This run uses the IHP SG13G2 PDK with a modified .lib file. The gates' delay, capacitance and power values were changed, so the results differ from those of the original IHP SG13G2. The other PDK files (.lef, .gds, wire RC) are unchanged.

<file path="src/rtl/pipeline_hazard_ctrl_if.sv">
// Decode/writeback/memory/branch handshake bundle for the hazard controller.
// The master side is the surrounding pipeline, the slave side is the controller.
interface pipeline_hazard_ctrl_if #(
    parameter int NREG = 16,
    parameter int RW   = 4
);
    logic            id_valid;
    logic [RW-1:0]   id_rs1;
    logic            id_rs1_used;
    logic [RW-1:0]   id_rs2;
    logic            id_rs2_used;
    logic [RW-1:0]   id_rd;
    logic            id_selWB;
    logic            id_selMEMRD;
    logic            id_selMEMWR;
    logic            id_selBRANCH;
    logic            wb_valid;
    logic [RW-1:0]   wb_rd;
    logic            mem_ready;
    logic            br_resolved;
    logic            br_taken;
    logic            issue;
    logic            stall;
    logic            flush;
    logic            mem_req;
    logic [NREG-1:0] busy_map;
    logic [1:0]      state;

    modport master (
        output id_valid, id_rs1, id_rs1_used, id_rs2, id_rs2_used, id_rd,
               id_selWB, id_selMEMRD, id_selMEMWR, id_selBRANCH,
               wb_valid, wb_rd, mem_ready, br_resolved, br_taken,
        input  issue, stall, flush, mem_req, busy_map, state
    );

    modport slave (
        input  id_valid, id_rs1, id_rs1_used, id_rs2, id_rs2_used, id_rd,
               id_selWB, id_selMEMRD, id_selMEMWR, id_selBRANCH,
               wb_valid, wb_rd, mem_ready, br_resolved, br_taken,
        output issue, stall, flush, mem_req, busy_map, state
    );
endinterface

</file>
<file path="src/rtl/pipeline_hazard_ctrl.sv">
// Issue/stall controller: register scoreboard for RAW/WAW hazards, plus a
// small FSM that waits out memory accesses, unresolved branches and flushes.
module pipeline_hazard_ctrl #(
    parameter int NREG         = 16,
    parameter int RW           = 4,
    parameter int FLUSH_CYCLES = 2
) (
    input  logic                  clk,
    input  logic                  rst_n,
    pipeline_hazard_ctrl_if.slave bus
);
    localparam int CNT_W = 3;

    typedef enum logic [1:0] {
        RUN     = 2'd0,
        MEMWAIT = 2'd1,
        BRWAIT  = 2'd2,
        FLUSH   = 2'd3
    } state_t;

    state_t           state_q;
    logic [NREG-1:0]  busy_q;
    logic [NREG-1:0]  busy_d;
    logic [NREG-1:0]  eff_busy;
    logic [CNT_W-1:0] cnt_q;
    logic             flush_q;
    logic             mem_req_q;
    logic             hz;
    logic             issue;

    // Scoreboard view with same-cycle writeback bypassed, and the hazard it implies
    always_comb begin
        eff_busy = busy_q;
        if (bus.wb_valid) begin
            eff_busy[bus.wb_rd] = 1'b0;
        end
        hz = (bus.id_rs1_used & eff_busy[bus.id_rs1])
           | (bus.id_rs2_used & eff_busy[bus.id_rs2])
           | (bus.id_selWB    & eff_busy[bus.id_rd]);
        // Reset overrides everything, so nothing may advance while it is held.
        issue = rst_n & bus.id_valid & (state_q == RUN) & ~hz;
    end

    // Next scoreboard: writeback clears first so a same-index issue wins
    always_comb begin
        busy_d = busy_q;
        if (bus.wb_valid) begin
            busy_d[bus.wb_rd] = 1'b0;
        end
        if (issue && bus.id_selWB) begin
            busy_d[bus.id_rd] = 1'b1;
        end
    end

    // Control FSM with registered flush/mem_req, flush counter and scoreboard
    always_ff @(posedge clk) begin
        if (!rst_n) begin
            state_q   <= RUN;
            busy_q    <= '0;
            cnt_q     <= '0;
            flush_q   <= 1'b0;
            mem_req_q <= 1'b0;
        end else begin
            busy_q <= busy_d;
            case (state_q)
                RUN: begin
                    // Memory takes precedence when both flags are set.
                    if (issue && (bus.id_selMEMRD || bus.id_selMEMWR)) begin
                        state_q   <= MEMWAIT;
                        mem_req_q <= 1'b1;
                    end else if (issue && bus.id_selBRANCH) begin
                        state_q <= BRWAIT;
                    end
                end
                MEMWAIT: begin
                    if (bus.mem_ready) begin
                        state_q   <= RUN;
                        mem_req_q <= 1'b0;
                    end
                end
                BRWAIT: begin
                    if (bus.br_resolved) begin
                        if (bus.br_taken) begin
                            state_q <= FLUSH;
                            flush_q <= 1'b1;
                            cnt_q   <= CNT_W'(FLUSH_CYCLES - 1);
                        end else begin
                            state_q <= RUN;
                        end
                    end
                end
                FLUSH: begin
                    if (cnt_q == '0) begin
                        state_q <= RUN;
                        flush_q <= 1'b0;
                    end else begin
                        cnt_q <= cnt_q - 1'b1;
                    end
                end
                default: state_q <= RUN;
            endcase
        end
    end

    assign bus.issue    = issue;
    assign bus.stall    = (bus.id_valid & ~issue) | (state_q != RUN);
    assign bus.flush    = flush_q;
    assign bus.mem_req  = mem_req_q;
    assign bus.busy_map = busy_q;
    assign bus.state    = state_q;
endmodule

</file>
<file path="src/flat_wrapper.sv">
// flat-port wrapper written by rule: the top's interface ports become plain ports
module pipeline_hazard_ctrl_flat 
#(
    parameter int NREG         = 16,
    parameter int RW           = 4,
    parameter int FLUSH_CYCLES = 2
)
  (clk, rst_n, bus_id_valid, bus_id_rs1, bus_id_rs1_used, bus_id_rs2, bus_id_rs2_used, bus_id_rd, bus_id_selWB, bus_id_selMEMRD, bus_id_selMEMWR, bus_id_selBRANCH, bus_wb_valid, bus_wb_rd, bus_mem_ready, bus_br_resolved, bus_br_taken, bus_issue, bus_stall, bus_flush, bus_mem_req, bus_busy_map, bus_state);
  pipeline_hazard_ctrl_if #(.NREG(NREG), .RW(RW)) bus_i ();
  input  logic clk;
  input  logic rst_n;
  input wire logic [$bits(bus_i.id_valid)-1:0] bus_id_valid;
  input wire logic [$bits(bus_i.id_rs1)-1:0] bus_id_rs1;
  input wire logic [$bits(bus_i.id_rs1_used)-1:0] bus_id_rs1_used;
  input wire logic [$bits(bus_i.id_rs2)-1:0] bus_id_rs2;
  input wire logic [$bits(bus_i.id_rs2_used)-1:0] bus_id_rs2_used;
  input wire logic [$bits(bus_i.id_rd)-1:0] bus_id_rd;
  input wire logic [$bits(bus_i.id_selWB)-1:0] bus_id_selWB;
  input wire logic [$bits(bus_i.id_selMEMRD)-1:0] bus_id_selMEMRD;
  input wire logic [$bits(bus_i.id_selMEMWR)-1:0] bus_id_selMEMWR;
  input wire logic [$bits(bus_i.id_selBRANCH)-1:0] bus_id_selBRANCH;
  input wire logic [$bits(bus_i.wb_valid)-1:0] bus_wb_valid;
  input wire logic [$bits(bus_i.wb_rd)-1:0] bus_wb_rd;
  input wire logic [$bits(bus_i.mem_ready)-1:0] bus_mem_ready;
  input wire logic [$bits(bus_i.br_resolved)-1:0] bus_br_resolved;
  input wire logic [$bits(bus_i.br_taken)-1:0] bus_br_taken;
  output wire logic [$bits(bus_i.issue)-1:0] bus_issue;
  output wire logic [$bits(bus_i.stall)-1:0] bus_stall;
  output wire logic [$bits(bus_i.flush)-1:0] bus_flush;
  output wire logic [$bits(bus_i.mem_req)-1:0] bus_mem_req;
  output wire logic [$bits(bus_i.busy_map)-1:0] bus_busy_map;
  output wire logic [$bits(bus_i.state)-1:0] bus_state;
  assign bus_i.id_valid = bus_id_valid;
  assign bus_i.id_rs1 = bus_id_rs1;
  assign bus_i.id_rs1_used = bus_id_rs1_used;
  assign bus_i.id_rs2 = bus_id_rs2;
  assign bus_i.id_rs2_used = bus_id_rs2_used;
  assign bus_i.id_rd = bus_id_rd;
  assign bus_i.id_selWB = bus_id_selWB;
  assign bus_i.id_selMEMRD = bus_id_selMEMRD;
  assign bus_i.id_selMEMWR = bus_id_selMEMWR;
  assign bus_i.id_selBRANCH = bus_id_selBRANCH;
  assign bus_i.wb_valid = bus_wb_valid;
  assign bus_i.wb_rd = bus_wb_rd;
  assign bus_i.mem_ready = bus_mem_ready;
  assign bus_i.br_resolved = bus_br_resolved;
  assign bus_i.br_taken = bus_br_taken;
  assign bus_issue = bus_i.issue;
  assign bus_stall = bus_i.stall;
  assign bus_flush = bus_i.flush;
  assign bus_mem_req = bus_i.mem_req;
  assign bus_busy_map = bus_i.busy_map;
  assign bus_state = bus_i.state;
  pipeline_hazard_ctrl #(.NREG(NREG), .RW(RW), .FLUSH_CYCLES(FLUSH_CYCLES)) u_core (.clk(clk), .rst_n(rst_n), .bus(bus_i));
endmodule
</file>
<file path="config.mk">
export PLATFORM = ihp-sg13g2
export DESIGN_NAME = pipeline_hazard_ctrl_flat
export DESIGN_NICKNAME = d
export VERILOG_FILES = /design/src/rtl/pipeline_hazard_ctrl_if.sv /design/src/rtl/pipeline_hazard_ctrl.sv /design/src/flat_wrapper.sv
export SDC_FILE = /design/constraint.sdc
export NUM_CORES = 1
export LEC_CHECK = 0
export BUFFER_PORTS_ARGS = -buffer_cell sg13g2_buf_2
export CELL_PAD_IN_SITES_DETAIL_PLACEMENT = 1
export CELL_PAD_IN_SITES_GLOBAL_PLACEMENT = 1
export CORE_ASPECT_RATIO = 0.5
export CORE_UTILIZATION = 30
export DETAILED_ROUTE_END_ITERATION = 16
export HOLD_SLACK_MARGIN = 0.05
export LIB_FILES = /design/modified/sg13g2_stdcell_typ_1p20V_25C.lib
export PLACE_DENSITY_LB_ADDON = 0.1
export SLEW_MARGIN = 25
export SYNTH_ARGS = -nofsm -noshare
export SYNTH_HDL_FRONTEND = slang
export SYNTH_SLANG_ARGS = --single-unit
</file>
<file path="constraint.sdc">
create_clock -name clk -period 1.43 [get_ports clk]
set_clock_uncertainty 0.15 [all_clocks]
set_input_delay 0.2145 -clock clk [delete_from_list [all_inputs] [get_ports clk]]
set_output_delay 0.2145 -clock clk [all_outputs]
set_load 0.01 [all_outputs]
</file>
<file path="ihp-sg13g2_excerpts/config.mk">
# Some lines of ihp-sg13g2/config.mk
# The design's config.mk overrides what is set with ?=.
export DONT_USE_CELLS += \
sg13g2_lgcp_1 \
sg13g2_sighold \
sg13g2_slgcp_1 \
sg13g2_dfrbp_2
export MIN_ROUTING_LAYER    ?= Metal2
export MAX_ROUTING_LAYER    ?= Metal5
</file>
<file path="ihp-sg13g2_excerpts/tech.lef">
# Some lines of ihp-sg13g2/lef/sg13g2_tech.lef
LAYER Metal1
  TYPE ROUTING ;
  DIRECTION HORIZONTAL ;
  PITCH 0.42 ;
  WIDTH 0.16 ;
END Metal1
LAYER Metal2
  TYPE ROUTING ;
  DIRECTION VERTICAL ;
  PITCH 0.48 ;
  WIDTH 0.20 ;
END Metal2
LAYER Metal3
  TYPE ROUTING ;
  DIRECTION HORIZONTAL ;
  PITCH 0.42 ;
  WIDTH 0.20 ;
END Metal3
LAYER Metal4
  TYPE ROUTING ;
  DIRECTION VERTICAL ;
  PITCH 0.48 ;
  WIDTH 0.20 ;
END Metal4
LAYER Metal5
  TYPE ROUTING ;
  DIRECTION HORIZONTAL ;
  PITCH 0.42 ;
  WIDTH 0.20 ;
END Metal5
# Some lines of ihp-sg13g2/lef/sg13g2_stdcell.lef
SITE CoreSite
  CLASS CORE ;
  SIZE 0.48 BY 3.78 ;
END CoreSite
</file>
<file path="ihp-sg13g2_excerpts/setRC.tcl">
# Some lines of ihp-sg13g2/setRC.tcl
# kohm/um and pF/um, for estimates until the routed wires are extracted.
set_layer_rc -layer Metal2 -resistance 2.53519E-03 -capacitance 1.69121E-04
set_layer_rc -layer Metal3 -resistance 1.54329E-03 -capacitance 1.82832E-04
set_layer_rc -layer Metal4 -resistance 6.31424E-04 -capacitance 1.66454E-04
set_layer_rc -layer Metal5 -resistance 6.84051E-04 -capacitance 8.57431E-05
set_wire_rc -signal -resistance 2.07259E-03 -capacitance 1.73072E-04
set_wire_rc -clock -resistance 2.48603E-03 -capacitance 1.44812E-04
</file>
<file path="ihp-sg13g2_excerpts/modified/cells.lib">
/* Modified .lib (not the original IHP SG13G2 values) */
/* Excerpt of the modified library that the flow read. It holds, for a selection of cell families,
   the type with the most instances after synthesis of the first run. It also covers part of the
   worst setup path after layout of the first run. Some of that path's arcs have their delay table,
   with only the index points near the path's slews and loads. Where several tables fit an arc's
   edges, the slowest sets its delay; tables that set no delay on this path are left out. Further
   tables are examples, with their first few index points only. Everything else is left out. */
/* /design/modified/sg13g2_stdcell_typ_1p20V_25C.lib (modified) */
library (sg13g2_stdcell_typ_1p20V_25C) {
  delay_model : table_lookup;
  capacitive_load_unit (1,pf);
  leakage_power_unit : "1pW";
  time_unit : "1ns";
  voltage_unit : "1V";
  input_threshold_pct_fall : 50;
  input_threshold_pct_rise : 50;
  nom_voltage : 1.2;
  output_threshold_pct_fall : 50;
  output_threshold_pct_rise : 50;
  slew_lower_threshold_pct_fall : 20;
  slew_lower_threshold_pct_rise : 20;
  slew_upper_threshold_pct_fall : 80;
  slew_upper_threshold_pct_rise : 80;
  power_lut_template (POWER_7x7ds1) {
    variable_1 : input_transition_time;
    variable_2 : total_output_net_capacitance;
  }
  lu_table_template (TIMING_DELAY_7x7ds1) {
    variable_1 : input_net_transition;
    variable_2 : total_output_net_capacitance;
  }
  power_lut_template (passive_POWER_7x1ds1) {
    variable_1 : input_transition_time;
  }
  cell (sg13g2_a21oi_1) {
    area : 9.072;
    cell_leakage_power : 223.23;
    pin (Y) {
      direction : "output";
      function : "!((A1*A2)+B1)";
      internal_power () {
        related_pin : "B1";
        rise_power (POWER_7x7ds1) {
          index_1 ("0.0186, 0.0966, 0.174");
          index_2 ("0.001, 0.0234");
          values ( \
            "0.00246935, 0.00296204", \
            "0.0024039, 0.00268801", \
            "0.00257347, 0.00260372" \
          );
        }
      }
    }
    pin (A1) {
      direction : "input";
      capacitance : 0.00250155;
    }
    pin (A2) {
      direction : "input";
      capacitance : 0.00253108;
    }
    pin (B1) {
      direction : "input";
      capacitance : 0.00238898;
    }
  }
  cell (sg13g2_a221oi_1) {
    area : 14.5152;
    pin (Y) {
      direction : "output";
      function : "!((A1*A2)+(B1*B2)+C1)";
      timing () {
        related_pin : "B1";
        timing_sense : negative_unate;
        timing_type : combinational;
        when : "(A1 * !A2 * B2 * !C1)";
        cell_fall (TIMING_DELAY_7x7ds1) {
          index_1 ("0.0186, 0.0966");
          index_2 ("0.001, 0.0234");
          values ( \
            "0.0297042, 0.091353", \
            "0.0502029, 0.118864" \
          );
        }
      }
    }
    pin (A1) {
      direction : "input";
      capacitance : 0.00246224;
    }
    pin (A2) {
      direction : "input";
      capacitance : 0.00249205;
    }
    pin (B1) {
      direction : "input";
      capacitance : 0.00242736;
    }
    pin (B2) {
      direction : "input";
      capacitance : 0.00250709;
    }
    pin (C1) {
      direction : "input";
      capacitance : 0.0023704;
    }
  }
  cell (sg13g2_a22oi_1) {
    area : 10.8486;
    pin (Y) {
      direction : "output";
      function : "!((A1*A2)+(B1*B2))";
      timing () {
        related_pin : "A1";
        timing_sense : negative_unate;
        timing_type : combinational;
        when : "(A2 * B1)";
        cell_rise (TIMING_DELAY_7x7ds1) {
          index_1 ("0.0186, 0.0966");
          index_2 ("0.001, 0.0234, 0.039");
          values ( \
            "0.0351489, 0.120607, 0.179232", \
            "0.0533182, 0.142256, 0.201123" \
          );
        }
      }
    }
    pin (A1) {
      direction : "input";
      capacitance : 0.002576;
    }
    pin (A2) {
      direction : "input";
      capacitance : 0.00256942;
    }
    pin (B1) {
      direction : "input";
      capacitance : 0.00252143;
    }
    pin (B2) {
      direction : "input";
      capacitance : 0.00250277;
    }
  }
  cell (sg13g2_and2_1) {
    area : 9.072;
    cell_leakage_power : 192.654;
    pin (X) {
      direction : "output";
      function : "(A*B)";
    }
    pin (A) {
      direction : "input";
      capacitance : 0.00180522;
    }
    pin (B) {
      direction : "input";
      capacitance : 0.00180065;
    }
  }
  cell (sg13g2_and3_1) {
    area : 12.7008;
    pin (X) {
      direction : "output";
      function : "(A*B*C)";
      timing () {
        related_pin : "C";
        timing_sense : positive_unate;
        timing_type : combinational;
        cell_fall (TIMING_DELAY_7x7ds1) {
          index_1 ("0.0186, 0.0966");
          index_2 ("0.001, 0.0234");
          values ( \
            "0.0546086, 0.100968", \
            "0.0850024, 0.13193" \
          );
        }
      }
    }
    pin (A) {
      direction : "input";
      capacitance : 0.00180036;
    }
    pin (B) {
      direction : "input";
      capacitance : 0.00178523;
    }
    pin (C) {
      direction : "input";
      capacitance : 0.00179096;
    }
  }
  cell (sg13g2_buf_1) {
    area : 7.2576;
    pin (X) {
      direction : "output";
      function : "A";
      timing () {
        related_pin : "A";
        timing_sense : positive_unate;
        timing_type : combinational;
        cell_rise (TIMING_DELAY_7x7ds1) {
          index_1 ("0.0966, 0.174");
          index_2 ("0.001, 0.0234, 0.039");
          values ( \
            "0.087123, 0.156689, 0.202519", \
            "0.108977, 0.179318, 0.22506" \
          );
        }
      }
    }
    pin (A) {
      direction : "input";
      capacitance : 0.00201442;
    }
  }
  cell (sg13g2_buf_4) {
    area : 14.5152;
    cell_leakage_power : 725.311;
    pin (X) {
      direction : "output";
      function : "A";
    }
    pin (A) {
      direction : "input";
      capacitance : 0.00329491;
    }
  }
  cell (sg13g2_dfrbpq_1) {
    area : 48.9888;
    cell_leakage_power : 867.877;
    pin (Q) {
      direction : "output";
      function : "IQ";
      timing () {
        related_pin : "CLK";
        timing_sense : non_unate;
        timing_type : rising_edge;
        cell_rise (TIMING_DELAY_7x7ds1) {
          index_1 ("0.0186, 0.0966, 0.174");
          index_2 ("0.001, 0.0234, 0.039");
          values ( \
            "0.151623, 0.214909, 0.256926", \
            "0.188067, 0.251911, 0.29404", \
            "0.212965, 0.276693, 0.318811" \
          );
        }
      }
    }
    pin (CLK) {
      direction : "input";
      capacitance : 0.00268659;
      internal_power () {
        rise_power (passive_POWER_7x1ds1) {
          index_1 ("0.0186, 0.0966");
          values ( \
            "0.0101631, 0.00980766" \
          );
        }
      }
    }
    pin (D) {
      direction : "input";
      capacitance : 0.00137703;
    }
    pin (RESET_B) {
      direction : "input";
      capacitance : 0.00493406;
    }
    ff (IQ,IQN) {
      clear : "RESET_B'";
      clocked_on : "CLK";
      next_state : "D";
    }
  }
  cell (sg13g2_inv_1) {
    area : 5.4432;
    cell_leakage_power : 78.754;
    pin (Y) {
      direction : "output";
      function : "!(A)";
      timing () {
        related_pin : "A";
        timing_sense : negative_unate;
        timing_type : combinational;
        cell_rise (TIMING_DELAY_7x7ds1) {
          index_1 ("0.0186, 0.0966, 0.174");
          index_2 ("0.001, 0.0234, 0.039");
          values ( \
            "0.0201534, 0.083199, 0.125574", \
            "0.0390367, 0.124831, 0.168895", \
            "0.0484701, 0.157809, 0.207012" \
          );
        }
      }
    }
    pin (A) {
      direction : "input";
      capacitance : 0.00200722;
    }
  }
  cell (sg13g2_mux2_1) {
    area : 18.144;
    cell_leakage_power : 647.872;
    pin (X) {
      direction : "output";
      function : "(!S*A0)+(S*A1)";
      timing () {
        related_pin : "A0";
        timing_sense : positive_unate;
        timing_type : combinational;
        cell_rise (TIMING_DELAY_7x7ds1) {
          index_1 ("0.0186, 0.0966, 0.174");
          index_2 ("0.001, 0.0234");
          values ( \
            "0.0645429, 0.122237", \
            "0.0935559, 0.151521", \
            "0.113299, 0.171994" \
          );
        }
      }
    }
    pin (A0) {
      direction : "input";
      capacitance : 0.00205761;
    }
    pin (A1) {
      direction : "input";
      capacitance : 0.00213461;
    }
    pin (S) {
      direction : "input";
      capacitance : 0.00373723;
    }
  }
  cell (sg13g2_nand2_1) {
    area : 7.2576;
    cell_leakage_power : 116.994;
    pin (Y) {
      direction : "output";
      function : "!(A*B)";
    }
    pin (A) {
      direction : "input";
      capacitance : 0.00202015;
    }
    pin (B) {
      direction : "input";
      capacitance : 0.00208468;
    }
  }
  cell (sg13g2_nand2_2) {
    area : 10.8864;
    pin (Y) {
      direction : "output";
      function : "!(A*B)";
      timing () {
        related_pin : "B";
        timing_sense : negative_unate;
        timing_type : combinational;
        cell_fall (TIMING_DELAY_7x7ds1) {
          index_1 ("0.0186, 0.0966, 0.174");
          index_2 ("0.001, 0.0468, 0.078");
          values ( \
            "0.032869, 0.130521, 0.195683", \
            "0.0562084, 0.16675, 0.232614", \
            "0.0693118, 0.197669, 0.266517" \
          );
        }
      }
    }
    pin (A) {
      direction : "input";
      capacitance : 0.00391413;
    }
    pin (B) {
      direction : "input";
      capacitance : 0.00399919;
    }
  }
  cell (sg13g2_nand3_1) {
    area : 9.072;
    pin (Y) {
      direction : "output";
      function : "!(A*B*C)";
      timing () {
        related_pin : "C";
        timing_sense : negative_unate;
        timing_type : combinational;
        cell_fall (TIMING_DELAY_7x7ds1) {
          index_1 ("0.0186, 0.0966");
          index_2 ("0.001, 0.0234");
          values ( \
            "0.0560081, 0.188663", \
            "0.081235, 0.219288" \
          );
        }
      }
    }
    pin (A) {
      direction : "input";
      capacitance : 0.00201584;
    }
    pin (B) {
      direction : "input";
      capacitance : 0.00210664;
    }
    pin (C) {
      direction : "input";
      capacitance : 0.00208542;
    }
  }
  cell (sg13g2_nor2_1) {
    area : 7.2576;
    cell_leakage_power : 188.236;
    pin (Y) {
      direction : "output";
      function : "!(A+B)";
      timing () {
        related_pin : "A";
        timing_sense : negative_unate;
        timing_type : combinational;
        cell_rise (TIMING_DELAY_7x7ds1) {
          index_1 ("0.0186, 0.0966, 0.174");
          index_2 ("0.001, 0.0234, 0.039");
          values ( \
            "0.0436258, 0.179834, 0.273204", \
            "0.068235, 0.212202, 0.305886", \
            "0.0816067, 0.240444, 0.335323" \
          );
        }
      }
    }
    pin (A) {
      direction : "input";
      capacitance : 0.00291905;
    }
    pin (B) {
      direction : "input";
      capacitance : 0.0028023;
    }
  }
  cell (sg13g2_o21ai_1) {
    area : 9.072;
    cell_leakage_power : 164.632;
    pin (Y) {
      direction : "output";
      function : "!((A1+A2)*B1)";
      timing () {
        related_pin : "A1";
        timing_sense : negative_unate;
        timing_type : combinational;
        cell_rise (TIMING_DELAY_7x7ds1) {
          index_1 ("0.0186, 0.0966");
          index_2 ("0.001, 0.0234");
          values ( \
            "0.0401049, 0.134176", \
            "0.057209, 0.153619" \
          );
        }
      }
      internal_power () {
        related_pin : "B1";
        rise_power (POWER_7x7ds1) {
          index_1 ("0.0186, 0.0966, 0.174");
          index_2 ("0.001, 0.0234");
          values ( \
            "0.0017434, 0.00227209", \
            "0.00158552, 0.00202911", \
            "0.00173816, 0.0018802" \
          );
        }
      }
    }
    pin (A1) {
      direction : "input";
      capacitance : 0.00343898;
    }
    pin (A2) {
      direction : "input";
      capacitance : 0.00340741;
    }
    pin (B1) {
      direction : "input";
      capacitance : 0.00327382;
    }
  }
  cell (sg13g2_or2_1) {
    area : 9.072;
    cell_leakage_power : 204.513;
    pin (X) {
      direction : "output";
      function : "(A+B)";
      timing () {
        related_pin : "A";
        timing_sense : positive_unate;
        timing_type : combinational;
        cell_rise (TIMING_DELAY_7x7ds1) {
          index_1 ("0.0186, 0.0966");
          index_2 ("0.001, 0.0234, 0.039");
          values ( \
            "0.05073, 0.110107, 0.149197", \
            "0.0841774, 0.144025, 0.183163" \
          );
        }
      }
    }
    pin (A) {
      direction : "input";
      capacitance : 0.00182687;
    }
    pin (B) {
      direction : "input";
      capacitance : 0.00169987;
    }
  }
  cell (sg13g2_tiehi) {
    area : 7.2576;
    cell_leakage_power : 124.842;
    pin (L_HI) {
      direction : "output";
      function : "1";
    }
  }
  cell (sg13g2_xnor2_1) {
    area : 14.5152;
    cell_leakage_power : 372.005;
    pin (Y) {
      direction : "output";
      function : "!(A^B)";
      timing () {
        related_pin : "A";
        timing_sense : non_unate;
        timing_type : combinational;
        cell_rise (TIMING_DELAY_7x7ds1) {
          index_1 ("0.0186, 0.0966, 0.174");
          index_2 ("0.001, 0.0234, 0.039");
          values ( \
            "0.0397092, 0.136083, 0.201733", \
            "0.0598146, 0.159566, 0.225482", \
            "0.0723045, 0.179848, 0.246333" \
          );
        }
      }
    }
    pin (A) {
      direction : "input";
      capacitance : 0.00522826;
    }
    pin (B) {
      direction : "input";
      capacitance : 0.00473213;
    }
  }
}
</file>
# results with the modified .lib
* Use of the excerpt's cells after synthesis of the first run
** Instances and area
- a21oi_1 :: count 27, total area 244.9 µm²
- o21ai_1 :: count 25, total area 226.8 µm²
- dfrbpq_1 :: count 23, total area 1126.7 µm²
- nor2_1 :: count 20, total area 145.2 µm²
- nand2_1 :: count 18, total area 130.6 µm²
- and2_1 :: count 13, total area 117.9 µm²
- nand3_1 :: count 13, total area 117.9 µm²
- a221oi_1 :: count 11, total area 159.7 µm²
- inv_1 :: count 10, total area 54.4 µm²
- a22oi_1 :: count 9, total area 97.6 µm²
- or2_1 :: count 9, total area 81.6 µm²
- mux2_1 :: count 7, total area 127.0 µm²
- buf_4 :: count 6, total area 87.1 µm²
- buf_1 :: count 5, total area 36.3 µm²
- xnor2_1 :: count 1, total area 14.5 µm²
- and3_1 :: count 1, total area 12.7 µm²
- tiehi :: count 1, total area 7.3 µm²
- other types (19) :: count 62, total area 751.2 µm²
- all cells :: count 261, total area 3539.6 µm²

* Worst setup path after layout of the first run, arc by arc
With extracted wires. A load is pins plus wire; the timer also models wire resistance, so a delay can differ from the table's value at that load.
** Start of the path
- Path type :: input to output
- Arrival at the input port :: 0.2145 ns
** Arcs
- buf_2 :: arc A -> X, edges fall -> fall, wire delay to the input 0.0000 ns, input transition 0.0001 ns, load 0.0175 pF, cell delay 0.0780 ns
- nand2b_1 :: arc A_N -> Y, edges fall -> fall, wire delay to the input 0.0002 ns, input transition 0.0400 ns, load 0.0074 pF, cell delay 0.0968 ns
- buf_4 :: arc A -> X, edges fall -> fall, wire delay to the input 0.0001 ns, input transition 0.0561 ns, load 0.0279 pF, cell delay 0.1039 ns
- o21ai_1 :: arc A1 -> Y, edges fall -> rise, wire delay to the input 0.0001 ns, input transition 0.0375 ns, load 0.0146 pF, cell delay 0.1017 ns
- buf_1 :: arc A -> X, edges rise -> rise, wire delay to the input 0.0002 ns, input transition 0.1062 ns, load 0.0093 pF, cell delay 0.1157 ns
- a221oi_1 :: arc B1 -> Y, edges rise -> fall, wire delay to the input 0.0001 ns, input transition 0.0511 ns, load 0.0043 pF, cell delay 0.0477 ns
- and3_1 :: arc C -> X, edges fall -> fall, wire delay to the input 0.0000 ns, input transition 0.0552 ns, load 0.0116 pF, cell delay 0.0909 ns
- a22oi_1 :: arc A1 -> Y, edges fall -> rise, wire delay to the input 0.0002 ns, input transition 0.0372 ns, load 0.0094 pF, cell delay 0.0719 ns
- nand3_1 :: arc C -> Y, edges rise -> fall, wire delay to the input 0.0001 ns, input transition 0.0752 ns, load 0.0043 pF, cell delay 0.0943 ns
- buf_4 :: arc A -> X, edges fall -> fall, wire delay to the input 0.0000 ns, input transition 0.0698 ns, load 0.0177 pF, cell delay 0.1035 ns
- nand2_1 :: arc A -> Y, edges fall -> rise, wire delay to the input 0.0004 ns, input transition 0.0308 ns, load 0.0054 pF, cell delay 0.0384 ns
- nand2_2 :: arc B -> Y, edges rise -> fall, wire delay to the input 0.0000 ns, input transition 0.0350 ns, load 0.0050 pF, cell delay 0.0466 ns
- buf_2 :: arc A -> X, edges fall -> fall, wire delay to the input 0.0001 ns, input transition 0.0526 ns, load 0.0120 pF, cell delay 0.0963 ns
** At the end point
- Data arrival time :: 1.3020 ns
- Data required time :: 1.0655 ns
- Setup slack :: -0.2365 ns

# results with the modified .lib
==> results of run 1 <==
-- routing by layer --
layer   wire [um]  GRT usage [%]
Metal2       4940           14.5
Metal3       5450           12.7
Metal4         66              0
Metal5          8              0
-- repair_timing --
| action | CTS | global route |
|---|---|---|
| pin swaps | 13 | 31 |
| endpoints found under the setup margin | 21 | 21 |
| endpoints found under the hold margin | 0 | 0 |
| gates resized for setup | 5 | 12 |
| setup buffers | 103 | 3 |
-- logic make-up (layout without fill, tap and decap cells) --
kind of cell	after synthesis	in the layout	synth area share, %
buffers and inverters	29	135	9.12
XOR/XNOR	1	1	0.410
AO/OA/AOI/OAI	73	73	21.0
multiplexers	10	10	5.28
other	1	23	0.205
AND/OR/NAND/NOR	124	124	32.2
flip-flops	23	23	31.8
-- through the flow --
stage,total power (W),setup TNS (ps)
5_1_grt,0.00170,-4830
4_1_cts,0.00161,-2640
6_report,0.00163,-2410
3_5_place_dp,0.00112,-5870
3_3_place_gp,0.00112,-5540
2_1_floorplan,0.00101,0
-- state kept, by name, indices dropped and copies added, names as in the netlist --
| signal | cells |
|---|---|
| u_core.bus.mem_req | 1 |
| u_core.bus.busy_map | 16 |
| u_core.cnt_q | 3 |
| u_core.bus.flush | 1 |
| u_core.bus.state | 2 |
-- Yosys cell counts --
library cell	count	area, um^2
a22oi_1	9	97.6
dlygate4sd2_1	1	14.5
buf_1	5	36.3
buf_8	2	47.2
a21o_1	1	12.7
nor4_1	2	21.8
a21oi_1	27	245
and2_1	13	118
inv_2	2	14.5
nand2_1	18	131
nand3b_1	6	76.2
o21ai_1	25	227
nor3_1	4	36.3
a221oi_1	11	160
nor2b_1	12	109
tiehi	1	7.26
nor3_2	1	16.3
inv_1	10	54.4
or2_2	2	21.8
mux2_2	3	59.9
nor2b_2	2	25.4
dfrbpq_1	23	1130
mux2_1	7	127
or4_1	1	14.5
and4_1	2	29.0
or2_1	9	81.6
buf_16	1	45.4
buf_4	6	87.1
nor2_1	20	145
buf_2	1	9.07
nand2b_1	7	63.5
dlygate4sd1_1	1	14.5
xnor2_1	1	14.5
nand3_1	13	118
nand4_1	11	120
and3_1	1	12.7
-- cell usage in the layout, fill, tap and decap left out, types with 3 or more instances in the layout --
master	Yosys	layout
inv_1	10	10
a22oi_1	9	9
a221oi_1	11	11
or2_1	9	9
buf_4	6	9
dfrbpq_1	23	23
buf_2	1	48
a21oi_1	27	27
nor2b_1	12	12
nand3_1	13	13
and2_1	13	13
nand2b_1	7	7
nor3_1	4	4
nor2_1	20	20
mux2_2	3	3
nand3b_1	6	6
buf_8	2	15
tiehi	1	23
mux2_1	7	7
nand4_1	11	11
o21ai_1	25	25
nand2_1	18	16
buf_1	5	49
-- final timing paths --
path	to	cells past startpoint	startpoint	slack, ps
worst max-delay path	bus_stall	13	bus_wb_rd[1]	-240
worst min-delay path	u_core.cnt_q[2]$_SDFFE_PN0P_	2	rst_n	80
worst max register to register	u_core.bus.state[1]$_SDFFE_PN0P_	12	u_core.bus.busy_map[14]$_SDFF_PN0_	0
worst min register to register	u_core.bus.flush$_SDFFE_PN0P_	2	u_core.bus.flush$_SDFFE_PN0P_	110
-- worst max-delay path, stage by stage --
cell and delay [ps]:
buf_2 80, nand2b_1 100, buf_4 100, o21ai_1 100
buf_1 120, a221oi_1 50, and3_1 90, a22oi_1 70
nand3_1 90, buf_4 100, nand2_1 40, nand2_2 50
buf_2 100
-- cell type report --
cell class                 count  area, um^2  area share [%]
multi-input combinational    208        2090            43.4
timing repair buffer         117        1240            25.7
tie                           23         167            3.46
sequential                    23        1130            23.4
inverter                      12        68.9            1.43
clock buffer                   6         127            2.63
-- where the power goes --
part | total, W | internal, W | switching (W)
sequential | 0.000829 | 0.000821 | 0.00000857
combinational | 0.000334 | 0.000175 | 0.000158
clock | 0.000462 | 0.000293 | 0.000168
==> flow_metrics.py, run 1 <==
metrics = {
    "synth": {
        "syn_area_um2": 3540,
        "synthCells": 261,
        "ys_seq_area_share_pct": 31.8,
        "synth-seq-cells": 23,
        "avgSynthCellArea_um2": 13.6,
        "synth_cell_types": 36,
        "ys.warnings.count": 1,
    },
    "die": {
        "well_tap_count": 0,
        "dieHeight_um": 112,
        "start_util_pct": 32.2,
        "pin_count": 51,
        "std_cell_rows": 19,
        "die_x_um": 189,
        "dieArea_um2": 21100,
        "placeableCoreArea_um2": 11000,
    },
    "clocking": {
        "ctsHoldBuffers": 0,
        "clk_path_buf_depth": 2,
        "cts.reportedPaths.clkPinSlew_ps": 30,
        "cts-root-buf": "buf_8",
        "cts_tree": "done",
        "clock_latency_ps": 150,
        "cts-htree-levels": 2,
        "cts_buffers": 5,
        "cts_sinks": 23,
    },
    "global_route": {
        "grt_util_all_layers_pct": 6.76,
        "grt_pass1_wl_um": 16200,
        "grt_antenna_before_repair": 0,
        "overflow": 0,
        "grt_max_degree": 9,
        "grt_pass1_vias": 2481,
    },
    "sta": {
        "drv_fanout": 0,
        "finalCritPeriodShare_pct": 117,
        "tightest_slew_ps": 206,
        "hold_viol": 0,
        "maxSlewHeadroom_pct": 91.8,
        "fmax_ghz": 0.600,
        "rsz0062_at_grt": "yes",
        "fin_crit_ps": 1670,
        "drv_slew": 0,
        "finalSetupViolations": 21,
        "fin_ws_ps": -236,
        "fin_hold_ws_ps": 76.5,
    },
    "drt": {
        "drc": 0,
        "wl_um": 10500,
        "antenna_left": 0,
        "routed_via_density": 5.81,
        "routedWlPerCell_um": 26.9,
        "dr.pass1.iters": 4,
        "dr.first_iter.drc_count": 113,
        "num_vias": 2260,
    },
    "place": {
        "io_buffers": 50,
        "dpl_cell_area_um2": 4440,
        "place_ws_ps": -330,
        "dp_hpwl_um": 8610,
        "post-place-cells": 375,
        "place_congestion": 0.522,
    },
    "cells_and_area": {
        "fin_util_pct": 43.8,
        "antennaDiodeCount": 0,
        "post-route-cell-area_um2": 4820,
        "nFillCells": 844,
        "stdcell_count": 389,
        "area_delta_synth_final_pct": 36.2,
        "drive_gt1_share_pct": 22.4,
        "final_nets": 419,
    },
    "status": {
        "status": "finished with violations",
        "violations": "negative setup slack",
    },
    "critical_path": {
        "critPathLaunchType": "input port",
        "critPathKind": "input port to output port",
        "critPathArrivalTime_ps": 1300,
        "crit_path_end_kind": "output port",
        "cp.required_ps": 1070,
        "crit_path_max_fanout": 5,
    },
    "min_path": {
        "min_path_type": "input port to flop",
    },
    "pwr": {
        "powerDensity_nw_per_um2": 337,
        "power_leakage_nw": 783,
        "peakVddDrop_v": 0.0108,
    },
    "job": {
        "drv_cap": 0,
    },
}
No activity file was read; power rests on OpenSTA's default activity.
==> run 2: changes to the inputs <==
--- a/config.mk
+++ b/config.mk
@@ -14,6 +14,7 @@
 export HOLD_SLACK_MARGIN = 0.05
 export LIB_FILES = /design/modified/sg13g2_stdcell_typ_1p20V_25C.lib
 export PLACE_DENSITY_LB_ADDON = 0.1
+export RECOVER_POWER = 100
 export SLEW_MARGIN = 25
 export SYNTH_ARGS = -nofsm -noshare
 export SYNTH_HDL_FRONTEND = slang
# results with the modified .lib
==> flow_metrics.py, run 2 (synthesis gave the netlist of run 1 again) <==
metrics = {
    "drt": {
        "metal2Wirelength_um": 4890,
        "dr.pass1.iters": 4,
        "drc": 0,
        "wl_um": 10400,
        "routedWlPerCell_um": 26.8,
        "antenna_left": 0,
        "dr_wl_metal4_um": 66,
        "metal3RoutedLength_um": 5460,
        "num_vias": 2260,
        "routed_via_density": 5.81,
        "dr.first_iter.drc_count": 114,
    },
    "clocking": {
        "cts_buffers": 5,
        "clk_path_buf_depth": 2,
        "cts_tree": "done",
        "ctsHoldBuffers": 0,
        "cts_sinks": 23,
        "clock_latency_ps": 150,
        "cts-root-buf": "buf_8",
        "cts.reportedPaths.clkPinSlew_ps": 30,
        "cts-htree-levels": 2,
    },
    "sta": {
        "finalSetupViolations": 21,
        "fin_ws_ps": -237,
        "drv_fanout": 0,
        "fin_hold_ws_ps": 76.0,
        "tightest_slew_ps": 206,
        "fmax_ghz": 0.600,
        "finalCritPeriodShare_pct": 117,
        "drv_slew": 0,
        "hold_viol": 0,
        "fin_crit_ps": 1670,
        "rsz0062_at_grt": "yes",
        "maxSlewHeadroom_pct": 91.8,
    },
    "die": {
        "std_cell_rows": 19,
        "well_tap_count": 0,
        "placeableCoreArea_um2": 11000,
        "pin_count": 51,
        "die_x_um": 189,
        "start_util_pct": 32.2,
        "dieHeight_um": 112,
        "dieArea_um2": 21100,
    },
    "global_route": {
        "grt_pass1_vias": 2481,
        "grt_pass1_wl_um": 16200,
        "overflow": 0,
        "grt_util_all_layers_pct": 6.76,
        "grt_antenna_before_repair": 0,
        "grt_max_degree": 9,
    },
    "cells_and_area": {
        "nFillCells": 846,
        "largest_reg_flops": 16,
        "post-route-cell-area_um2": 4780,
        "layout_commonest_cell": "buf_1",
        "area_delta_synth_final_pct": 35.2,
        "antennaDiodeCount": 0,
        "final_nets": 419,
        "drive_gt1_share_pct": 17.2,
        "final_cell_mix": "buf_1, buf_2, a21oi_1",
    },
    "job": {
        "drv_cap": 0,
    },
    "pwr": {
        "peakVddDrop_v": 0.0108,
        "power_leakage_nw": 785,
        "power_w": 0.00162,
        "powerDensity_nw_per_um2": 339,
    },
    "status": {
        "status": "finished with violations",
        "violations": "negative setup slack",
    },
    "critical_path": {
        "crit_end": "bus_stall",
        "cp.required_ps": 1070,
        "critPathArrivalTime_ps": 1300,
        "crit_path_end_kind": "output port",
        "r2r-end": "u_core.bus.state[1]$_SDFFE_PN0P_",
        "r2r_start": "u_core.bus.busy_map[14]$_SDFF_PN0_",
        "crit_start": "bus_wb_rd[1]",
        "r2r_slack_ps": 0,
        "critPathKind": "input port to output port",
        "critPathLaunchType": "input port",
        "r2r_cells": 12,
        "crit_path_max_fanout": 5,
    },
    "place": {
        "io_buffers": 50,
        "place_ws_ps": -330,
        "dp_hpwl_um": 8610,
        "dpl_cell_area_um2": 4440,
        "place_congestion": 0.522,
    },
    "min_path": {
        "min_path_type": "input port to flop",
    },
}
==> run 2: worst min path at each step <==
| stage | from | to | slack, ps | depth (start not counted) |
|---|---|---|---|---|
| 2_1_floorplan | u_core.cnt_q[2]$_SDFFE_PN0P_ | u_core.cnt_q[2]$_SDFFE_PN0P_ | 100 | 1 |
| 3_3_place_gp | u_core.bus.mem_req$_SDFFE_PN0P_ | u_core.bus.mem_req$_SDFFE_PN0P_ | 100 | 2 |
| 3_5_place_dp | u_core.bus.flush$_SDFFE_PN0P_ | u_core.bus.flush$_SDFFE_PN0P_ | 100 | 2 |
| 4_1_cts | rst_n | u_core.cnt_q[2]$_SDFFE_PN0P_ | 70 | 2 |
| 5_1_grt | rst_n | u_core.cnt_q[2]$_SDFFE_PN0P_ | 70 | 2 |
| 6_report | rst_n | u_core.cnt_q[2]$_SDFFE_PN0P_ | 80 | 2 |
==> run 2: routing by layer <==
layer   global-route usage [%]  vias up  share of wire, %
Metal1                       -     1192                 -
Metal2                    14.5     1041                47
Metal3                    12.7       25                52
Metal4                       0        2              0.63
Metal5                       0        -             0.077
==> run 2: critical path, stage by stage <==
cell and delay [ps]:
buf_2 80, nand2b_1 100, buf_4 100, o21ai_1 130
nor2_1 70, or4_1 150, a22oi_1 80, nand3_1 90
buf_4 100, nand2_1 40, nand2_2 50, buf_2 100
==> run 2: timing repair <==
item / CTS / global route
pin swaps: 13 / 31
gates resized for setup: 5 / 12
setup endpoints to repair: 21 / 21
setup buffers: 103 / 3
==> run 2: power breakdown <==
group / internal, W / switching, W
Clock: 0.000293 / 0.000169
Sequential: 0.000821 / 0.00000842
Combinational: 0.000172 / 0.000158
==> run 2: through the flow <==
stage | cells | utilization (%) | setup TNS, ps
final | 389 | 43.5 | -2350
after global routing | 389 | 43.5 | -4830
after CTS | 386 | 42.6 | -2640
after detailed placement | 375 | 40.4 | -5870
after global placement | 375 | 40.4 | -5540
after floorplan | 283 | - | 0
==> run 2: cell type report <==
class / instances / area [um^2] / share of cell area, %
Multi-Input combinational cell: 208 / 2090 / 43.7
Tie cell: 23 / 167 / 3.49
Timing Repair Buffer: 117 / 1200 / 25.1
Sequential cell: 23 / 1130 / 23.5
Inverter: 12 / 68.9 / 1.44
Clock buffer: 6 / 127 / 2.65
==> run 3: changes to the inputs <==
--- a/config.mk
+++ b/config.mk
@@ -7,7 +7,7 @@
 export LEC_CHECK = 0
 export BUFFER_PORTS_ARGS = -buffer_cell sg13g2_buf_2
 export CELL_PAD_IN_SITES_DETAIL_PLACEMENT = 1
-export CELL_PAD_IN_SITES_GLOBAL_PLACEMENT = 1
+export CELL_PAD_IN_SITES_GLOBAL_PLACEMENT = 2
 export CORE_ASPECT_RATIO = 0.5
 export CORE_UTILIZATION = 30
 export DETAILED_ROUTE_END_ITERATION = 16
@@ -15,7 +15,7 @@
 export LIB_FILES = /design/modified/sg13g2_stdcell_typ_1p20V_25C.lib
 export PLACE_DENSITY_LB_ADDON = 0.1
 export RECOVER_POWER = 100
-export SLEW_MARGIN = 25
+export SLEW_MARGIN = 20
 export SYNTH_ARGS = -nofsm -noshare
 export SYNTH_HDL_FRONTEND = slang
 export SYNTH_SLANG_ARGS = --single-unit
# results with the modified .lib
==> flow_metrics.py, run 3 (synthesis gave the netlist of run 1 again) <==
metrics = {
    "die": {
        "dieHeight_um": 112,
        "well_tap_count": 0,
        "pin_count": 51,
        "placeableCoreArea_um2": 11000,
        "start_util_pct": 32.2,
        "std_cell_rows": 19,
        "die_x_um": 189,
        "dieArea_um2": 21100,
    },
    "min_path": {
        "min_path_type": "input port to flop",
        "hold_path_end": "u_core.cnt_q[2]$_SDFFE_PN0P_",
        "hold_depth": 2,
        "holdCritStartpoint": "rst_n",
    },
    "drt": {
        "dr.pass1.iters": 4,
        "drc": 0,
        "num_vias": 2368,
        "wl_um": 11200,
        "antenna_left": 0,
        "metal2Wirelength_um": 5440,
        "dr.first_iter.drc_count": 104,
        "routedWlPerCell_um": 27.2,
        "dr_wl_metal4_um": 89,
        "routed_via_density": 5.78,
        "metal3RoutedLength_um": 5630,
    },
    "sta": {
        "fin_crit_ps": 1690,
        "rsz0062_at_grt": "yes",
        "hold_viol": 0,
        "finalSetupViolations": 21,
        "maxSlewHeadroom_pct": 89.9,
        "drv_slew": 0,
        "finalCritPeriodShare_pct": 118,
        "fin_hold_ws_ps": 70.6,
        "tns_ps": -4660,
        "fmax_ghz": 0.593,
        "tightest_slew_ps": 252,
        "drv_fanout": 0,
        "fin_ws_ps": -255,
    },
    "cells_and_area": {
        "drive_gt1_share_pct": 18.3,
        "largest_reg_flops": 16,
        "final_nets": 440,
        "nFillCells": 835,
        "final_cell_mix": "buf_1, buf_2, a21oi_1",
        "area_delta_synth_final_pct": 40.5,
        "fin_util_pct": 45.2,
        "layout_commonest_cell": "buf_1",
        "antennaDiodeCount": 0,
    },
    "critical_path": {
        "path_delay_family": "buffers and inverters",
        "r2r-end": "u_core.bus.busy_map[8]$_SDFF_PN0_",
        "crit_path_max_fanout": 8,
        "critPathLaunchType": "input port",
        "critPathArrivalTime_ps": 1570,
        "cp.required_ps": 1310,
        "path_cells": "buf_16 -> nor2b_2 -> buf_2 -> nand3b_1 -> buf_1 -> a22oi_1 -> a221oi_1 -> a22oi_1 -> buf_2 -> and4_2 -> buf_1 -> buf_8 -> nand3_1 -> a21oi_1",
        "r2r_start": "u_core.bus.busy_map[14]$_SDFF_PN0_",
        "critPathKind": "input port to flop",
        "path_buf_inv": 6,
        "critPathSlowestCell": "and4_2",
        "cp.depth": 14,
        "slowest_delay_ps": 180,
        "r2r_slack_ps": -40,
        "r2r_cells": 11,
        "crit_path_end_kind": "flop",
    },
    "status": {
        "violations": "negative setup slack",
        "status": "finished with violations",
    },
    "clocking": {
        "cts_tree": "done",
        "cts_buffers": 5,
        "clk_path_buf_depth": 2,
        "cts-root-buf": "buf_8",
        "ctsHoldBuffers": 0,
        "cts.reportedPaths.clkPinSlew_ps": 30,
        "cts_sinks": 23,
        "clock_latency_ps": 150,
        "cts-htree-levels": 2,
    },
    "global_route": {
        "grt_antenna_before_repair": 0,
        "grt_util_all_layers_pct": 7.13,
        "overflow": 0,
        "grt_max_degree": 9,
        "grt_pass1_wl_um": 17000,
        "grt_pass1_vias": 2530,
    },
    "job": {
        "drv_cap": 0,
    },
    "place": {
        "place_ws_ps": -395,
        "place_congestion": 0.518,
        "io_buffers": 50,
        "dp_hpwl_um": 8980,
    },
    "pwr": {
        "powerDensity_nw_per_um2": 330,
        "peakVddDrop_v": 0.00638,
        "power_leakage_nw": 765,
    },
}
-- run 3: cell types whose count changed in the layout (fill, tap and decap cells not counted), sizes merged --
cell / change
buf: +21
-- run 3: repair_timing --
item,4_1_cts,5_1_grt
setup buffers,20,9
endpoints found under the setup margin,21,21
gates resized for setup,16,9
pin swaps,14,20
-- run 3: through the flow --
step                cell area [um^2]  cells  total power, W
floorplan                       3700    283         0.00101
global placement                4440    377         0.00112
global route                    4970    410         0.00172
CTS                             4900    402         0.00165
finish                          4970    410         0.00164
detailed placement              4440    377         0.00112
-- run 3: layout make-up --
type | count | area [um^2] | share of cell area [%]
multi-input combinational | 208 | 2100 | 42.2
inverter | 12 | 68.9 | 1.39
sequential | 23 | 1130 | 22.7
tie | 23 | 167 | 3.36
timing repair buffer | 138 | 1380 | 27.8
clock buffer | 6 | 127 | 2.55
-- run 3: worst max-delay path by stage --
stage / from / endpoint
6_report: bus_wb_valid / u_core.bus.busy_map[8]$_SDFF_PN0_
5_1_grt: bus_wb_valid / u_core.bus.busy_map[0]$_SDFF_PN0_
4_1_cts: bus_wb_rd[1] / bus_stall
3_5_place_dp: bus_wb_rd[1] / u_core.bus.busy_map[7]$_SDFF_PN0_
3_3_place_gp: bus_wb_rd[1] / u_core.bus.busy_map[0]$_SDFF_PN0_
2_1_floorplan: bus_wb_rd[0] / u_core.bus.busy_map[1]$_SDFF_PN0_
-- run 3: report_power, final --
part | internal, W | switching, W
Clock | 0.000293 | 0.000169
Sequential | 0.000821 | 0.00000969
Combinational | 0.000185 | 0.000162
-- run 3: layer usage --
layer | share of wire [%] | track usage (%) | vias up
Metal3 | 50 | 12.9 | 26
Metal1 | - | - | 1232
Metal5 | 0 | 0 | -
Metal2 | 49 | 15.9 | 1110
Metal4 | 0.80 | 0 | 0
